### config.mk
export PLATFORM = ihp-sg13g2
export DESIGN_NAME = health_ctrl
export DESIGN_NICKNAME = d
export VERILOG_FILES = /design/src/rtl/health_ctrl.sv
export SDC_FILE = /design/constraint.sdc
export NUM_CORES = 1
export LEC_CHECK = 0
export BUFFER_PORTS_ARGS = -buffer_cell sg13g2_buf_4
export CORE_MARGIN = 24
export CORE_UTILIZATION = 40
export CTS_CLUSTER_DIAMETER = 80
export CTS_CLUSTER_SIZE = 6
export DETAILED_ROUTE_END_ITERATION = 8
export HOLD_SLACK_MARGIN = 0.1
export PLACE_DENSITY_LB_ADDON = 0.25
export SYNTH_ARGS = -nofsm -noshare
export SYNTH_HDL_FRONTEND = slang
export SYNTH_SLANG_ARGS = --single-unit
export TNS_END_PERCENT = 20
### constraint.sdc
create_clock -name clk -period 1.2 [get_ports clk]
set_input_delay 0.18 -clock clk [delete_from_list [all_inputs] [get_ports clk]]
set_output_delay 0.18 -clock clk [all_outputs]
set_load 0.03 [all_outputs]
### src/rtl/health_ctrl.sv
// Player health FSM: lives, post-hit invulnerability and shield timing, counted in vsync frames.
// Optional HEALTH_BLINK_EN build flag blinks the hearts while invulnerable.
module health_ctrl #(
  parameter int MAX_LIVES     = 3,
  parameter int SHIELD_FRAMES = 300,
  parameter int INVULN_FRAMES = 60,
  parameter int BLINK_FRAMES  = 8
) (
  input  logic                 clk,
  input  logic                 rst,
  input  logic                 game_en,
  input  logic                 vsync,
  input  logic                 hit,
  input  logic                 heal,
  input  logic                 shield_pickup,
  output logic [2:0]           lives,
  output logic [MAX_LIVES-1:0] heart_en,
  output logic                 is_shielded,
  output logic                 game_over
);

  localparam int CNT_MAX = (SHIELD_FRAMES > INVULN_FRAMES) ? SHIELD_FRAMES : INVULN_FRAMES;
  localparam int CNT_W   = $clog2(CNT_MAX + 1);
  localparam logic [2:0]       LIVES_MAX   = 3'(MAX_LIVES);
  localparam logic [CNT_W-1:0] SHIELD_LOAD = CNT_W'(SHIELD_FRAMES);
  localparam logic [CNT_W-1:0] INVULN_LOAD = CNT_W'(INVULN_FRAMES);

  if (MAX_LIVES < 1 || MAX_LIVES > 7 || SHIELD_FRAMES < 1 || INVULN_FRAMES < 1 || BLINK_FRAMES < 1)
  begin : g_bad_param
    $error("health_ctrl: parameter out of range");
  end

  typedef enum logic [2:0] {IDLE, ALIVE, INVULN, SHIELDED, DEAD} state_t;

  state_t               state, state_nx;
  logic [CNT_W-1:0]     cnt, cnt_nx;
  logic [2:0]           lives_nx;
  logic                 vsync_q, tick;
  logic                 blank_nx;
  logic [MAX_LIVES-1:0] hearts_nx;

  function automatic logic [2:0] heal_sat(input logic [2:0] l);
    return (l >= LIVES_MAX) ? LIVES_MAX : l + 3'd1;
  endfunction

  always_comb begin
    state_nx = state;
    cnt_nx   = cnt;
    lives_nx = lives;
    if (!game_en) begin
      state_nx = IDLE;
      cnt_nx   = '0;
      lives_nx = 3'd0;
    end else begin
      case (state)
        IDLE: begin
          state_nx = ALIVE;
          lives_nx = LIVES_MAX;
          cnt_nx   = '0;
        end
        ALIVE: begin
          // Shield beats a same-cycle hit; a same-cycle heal cancels the hit's life loss.
          if (shield_pickup) begin
            state_nx = SHIELDED;
            cnt_nx   = SHIELD_LOAD;
            if (heal) lives_nx = heal_sat(lives);
          end else if (hit && heal) begin
            state_nx = INVULN;
            cnt_nx   = INVULN_LOAD;
          end else if (hit) begin
            if (lives <= 3'd1) begin
              state_nx = DEAD;
              lives_nx = 3'd0;
              cnt_nx   = '0;
            end else begin
              state_nx = INVULN;
              lives_nx = lives - 3'd1;
              cnt_nx   = INVULN_LOAD;
            end
          end else if (heal) begin
            lives_nx = heal_sat(lives);
          end
        end
        INVULN, SHIELDED: begin
          if (heal) lives_nx = heal_sat(lives);
          if (shield_pickup) begin
            state_nx = SHIELDED;
            cnt_nx   = SHIELD_LOAD;
          end else if (tick) begin
            if (cnt <= CNT_W'(1)) begin
              state_nx = ALIVE;
              cnt_nx   = '0;
            end else begin
              cnt_nx = cnt - CNT_W'(1);
            end
          end
        end
        DEAD: ;
        default: state_nx = IDLE;
      endcase
    end
  end

`ifdef HEALTH_BLINK_EN
  localparam int BW = $clog2(BLINK_FRAMES + 1);

  logic [BW-1:0] blink_cnt, blink_cnt_nx;
  logic          blink_mask, blink_mask_nx;

  // Blink phase restarts on every INVULN entry and is dropped on exit.
  always_comb begin
    blink_cnt_nx  = blink_cnt;
    blink_mask_nx = blink_mask;
    if (state_nx != INVULN || state != INVULN) begin
      blink_cnt_nx  = '0;
      blink_mask_nx = 1'b0;
    end else if (tick) begin
      if (blink_cnt == BW'(BLINK_FRAMES - 1)) begin
        blink_cnt_nx  = '0;
        blink_mask_nx = ~blink_mask;
      end else begin
        blink_cnt_nx = blink_cnt + BW'(1);
      end
    end
  end

  always_ff @(posedge clk or negedge rst) begin
    if (!rst) begin
      blink_cnt  <= '0;
      blink_mask <= 1'b0;
    end else begin
      blink_cnt  <= blink_cnt_nx;
      blink_mask <= blink_mask_nx;
    end
  end

  assign blank_nx = blink_mask_nx;
`else
  assign blank_nx = 1'b0;
`endif

  always_comb begin
    for (int i = 0; i < MAX_LIVES; i++)
      hearts_nx[i] = game_en && !blank_nx && (3'(i) < lives_nx);
  end

  // vsync_q idles high so reset release never manufactures a falling edge.
  always_ff @(posedge clk or negedge rst) begin
    if (!rst) begin
      state       <= IDLE;
      cnt         <= '0;
      lives       <= 3'd0;
      vsync_q     <= 1'b1;
      tick        <= 1'b0;
      heart_en    <= '0;
      is_shielded <= 1'b0;
      game_over   <= 1'b0;
    end else begin
      vsync_q     <= vsync;
      tick        <= vsync_q & ~vsync;
      state       <= state_nx;
      cnt         <= cnt_nx;
      lives       <= lives_nx;
      heart_en    <= hearts_nx;
      is_shielded <= (state_nx == SHIELDED);
      game_over   <= (state_nx == DEAD);
    end
  end

endmodule

==> impl_metrics.tcl <==
set metrics [dict create \
    r2r_end "is_shielded" \
    num_vias 1223 \
    first_pass_iters 4 \
    synth_top_area_share_pct 43.32 \
    hold_path.startpoint "game_en" \
    outcome "completed" \
    multi_input_area_um2 1196 \
    fin_hold_ws_ns 0.1453 \
    cp_top_family "simple AND/OR/NAND/NOR gates" \
    tapCellCount 0 \
    rr_worst_depth 5 \
    seq_area_frac_synth_pct 43.32 \
    cts_tree "built" \
    synth_area_leaders "dfrbpq_1 (43%), o21ai_1 (6.9%), a21oi_1 (5.3%), nor4_1 (5.0%), nor2_1 (4.6%)" \
    die_w_um 125.1 \
    finalSetupTns_ns 0 \
    p_per_area_nw_per_um2 692.1 \
    synth_cell_types 29 \
    drc 0 \
    rsz0062_at_grt "false" \
    grtUsageTotal_pct 4.133 \
    slew_violations 0 \
    crit_required_ns 1.28 \
    dp_hpwl_um 3506 \
    power_leakage_nw 183.1 \
    detail_route.wl_per_cell_um 22.42 \
    htreeDepth 2 \
    drv_fanout 0 \
    port-buffer-count 14 \
    worstMarginPinSlew_ns 0.2766 \
    clkSinkCount 21 \
    synth_area_leader_cell "dfrbpq_1" \
    antenna_found_initial 0 \
    final_area_um2 2723 \
    fmax_ghz 0.9069 \
    dieArea_um2 15640 \
    hold_class "input port to flip-flop" \
    antenna_left 0 \
    cpPeakStageDelay_ns 0.21 \
    start_kind "flip-flop" \
    fin_crit_sh_pct 91.89 \
    grt_pass1_wl_um 7214 \
    regArea_um2 1029 \
    row_count 19 \
    grt_max_degree 9 \
    drt_iter0_drc 117 \
    vdd_drop_max_mv 4.494 \
    clkLatencyLatePin_ns 0.19 \
    place_area_um2 2584 \
    dr_wl_metal3_um 2025 \
    clockBufferDepth 2 \
    period_minus_slack_ns 1.103 \
    min_to "state[0]" \
    worst-path-buf-inv 0 \
    setup_viol 0 \
    clk_pin_slew_ns 0.04 \
    rrSetupSlack_ns 0.1 \
    gr-total-overflow 0 \
    final_nets 201 \
    ioPinCount 15 \
    die_h_um 125.1 \
    synthFlopType "dfrbpq_1" \
    drt_wl_total_um 4371 \
    worstPathArrival_ns 1.18 \
    synthCells 163 \
    slew_headroom_pct 88.97 \
    syn-num-nets 170 \
    fin_skew_ns 0.002334 \
    ys_warn_count 1 \
    endpoint_kind "flip-flop" \
    grt_pass1_vias 1182 \
    whs_path_depth 2 \
    reg2reg_from "cnt[1]" \
    critical_path_class "flip-flop to flip-flop" \
    fill_cells 343 \
    maxCapViolCount 0 \
    ys_seq_elements 21 \
    utilization_pct 49.38 \
    cts-root-buf "buf_4" \
    layout-drive-gt1-share_pct 14.87 \
    cp_max_fo 4 \
    finalHoldViolCount 0 \
    area_delta_synth_final_pct 14.67 \
    cp_cell_sequence "nor4_2 > and2_2 > nand2_1 > a221oi_1 > and2_1" \
    diodes 0 \
    dr_wl_metal4_um 108 \
    synth_area_um2 2375 \
    cts_buffers 5 \
    gp_congestion 0.4799 \
    core_region_area_um2 5516 \
    cp_slowest_cell "dfrbpq_1" \
    start_util_pct 43.06 \
    syn_avg_cell_area_um2 14.57 \
    drt-metal2-wl_um 2237 \
    vias_per_cell 6.272 \
]
[area by class of cell]
class	count	area share, %
clock buffer	5	2.665
inverter	12	2.398
sequential	21	37.77
multi-input combinational	122	43.90
clock inverter	3	0.5996
timing repair buffer	32	12.66
[power breakdown]
group          internal [mW]  total, mW  switching [mW]
clock network          0.161      0.315           0.154
logic                  0.202      0.461           0.260
registers               1.06       1.11          0.0511
[layer usage]
metal,vias to the layer above,share of wire (%),global-route usage (%)
Metal1,652,-,-
Metal2,544,51,10.08
Metal3,27,46,6.812
Metal4,0,2.5,0
Metal5,-,0,0
[repair_timing]
action                                  4_1_cts  5_1_grt
gates resized for setup                       0        2
hold buffers                                  0        1
endpoints found under the setup margin        0        3
setup buffers                                 0        3
hold endpoints to repair                      0        2
[layout by cell type, fill, tap and decap left out, types with 2 or more instances in the layout]
cell	count
nor4_2	3
a21o_1	3
nor4_1	10
nand2b_1	8
a21oi_1	14
nor2_1	15
a22oi_1	2
or3_1	2
buf_4	19
dfrbpq_1	21
inv_1	15
nor2b_1	4
nor3_1	12
and2_1	7
buf_1	16
o21ai_1	18
or2_1	3
nand3b_1	2
nand3_1	4
and3_1	2
nand2_1	5
[stage by stage]
step           power [mW]  std cells  setup slack (ns)
6_report            1.885        195           0.09735
5_1_grt             1.985        195          0.003135
4_1_cts             1.870        191           0.05012
3_5_place_dp        1.555        183           0.04821
3_3_place_gp        1.547        183           0.06548
2_1_floorplan       1.414        163           0.07607
[state kept, by name (all words and copies together), names as in the netlist]
signal,flops
vsync_q,1
lives,3
heart_en,3
game_over,1
tick,1
state,2
cnt,9
is_shielded,1
[worst max path at each step]
stage               depth (start not counted)          end     startpoint
detailed placement                          6       cnt[6]  shield_pickup
global route                                6  heart_en[0]       lives[1]
CTS                                         5  is_shielded         cnt[6]
floorplan                                   6       cnt[7]      game_over
finish                                      5  is_shielded         cnt[1]
global placement                            6       cnt[6]  shield_pickup
[synthesized netlist by cell type, drive strengths merged, types with 4 or more instances]
| master | n |
|---|---|
| dfrbpq | 21 |
| o21ai | 18 |
| nor2 | 16 |
| a21oi | 15 |
| nor3 | 13 |
| nor4 | 13 |
| inv | 12 |
| nand2b | 9 |
| and2 | 8 |
| buf | 8 |
| nand2 | 5 |
| nor2b | 5 |
| nand3 | 4 |
[logic make-up after synthesis]
| logic type | synth area share, % |
|---|---|
| AOI/OAI and AO/OA | 15.96 |
| buffers and inverters | 6.876 |
| DFF | 43.32 |
| and+or+nand+nor | 33.84 |
No activity file was read; power rests on OpenSTA's default activity.
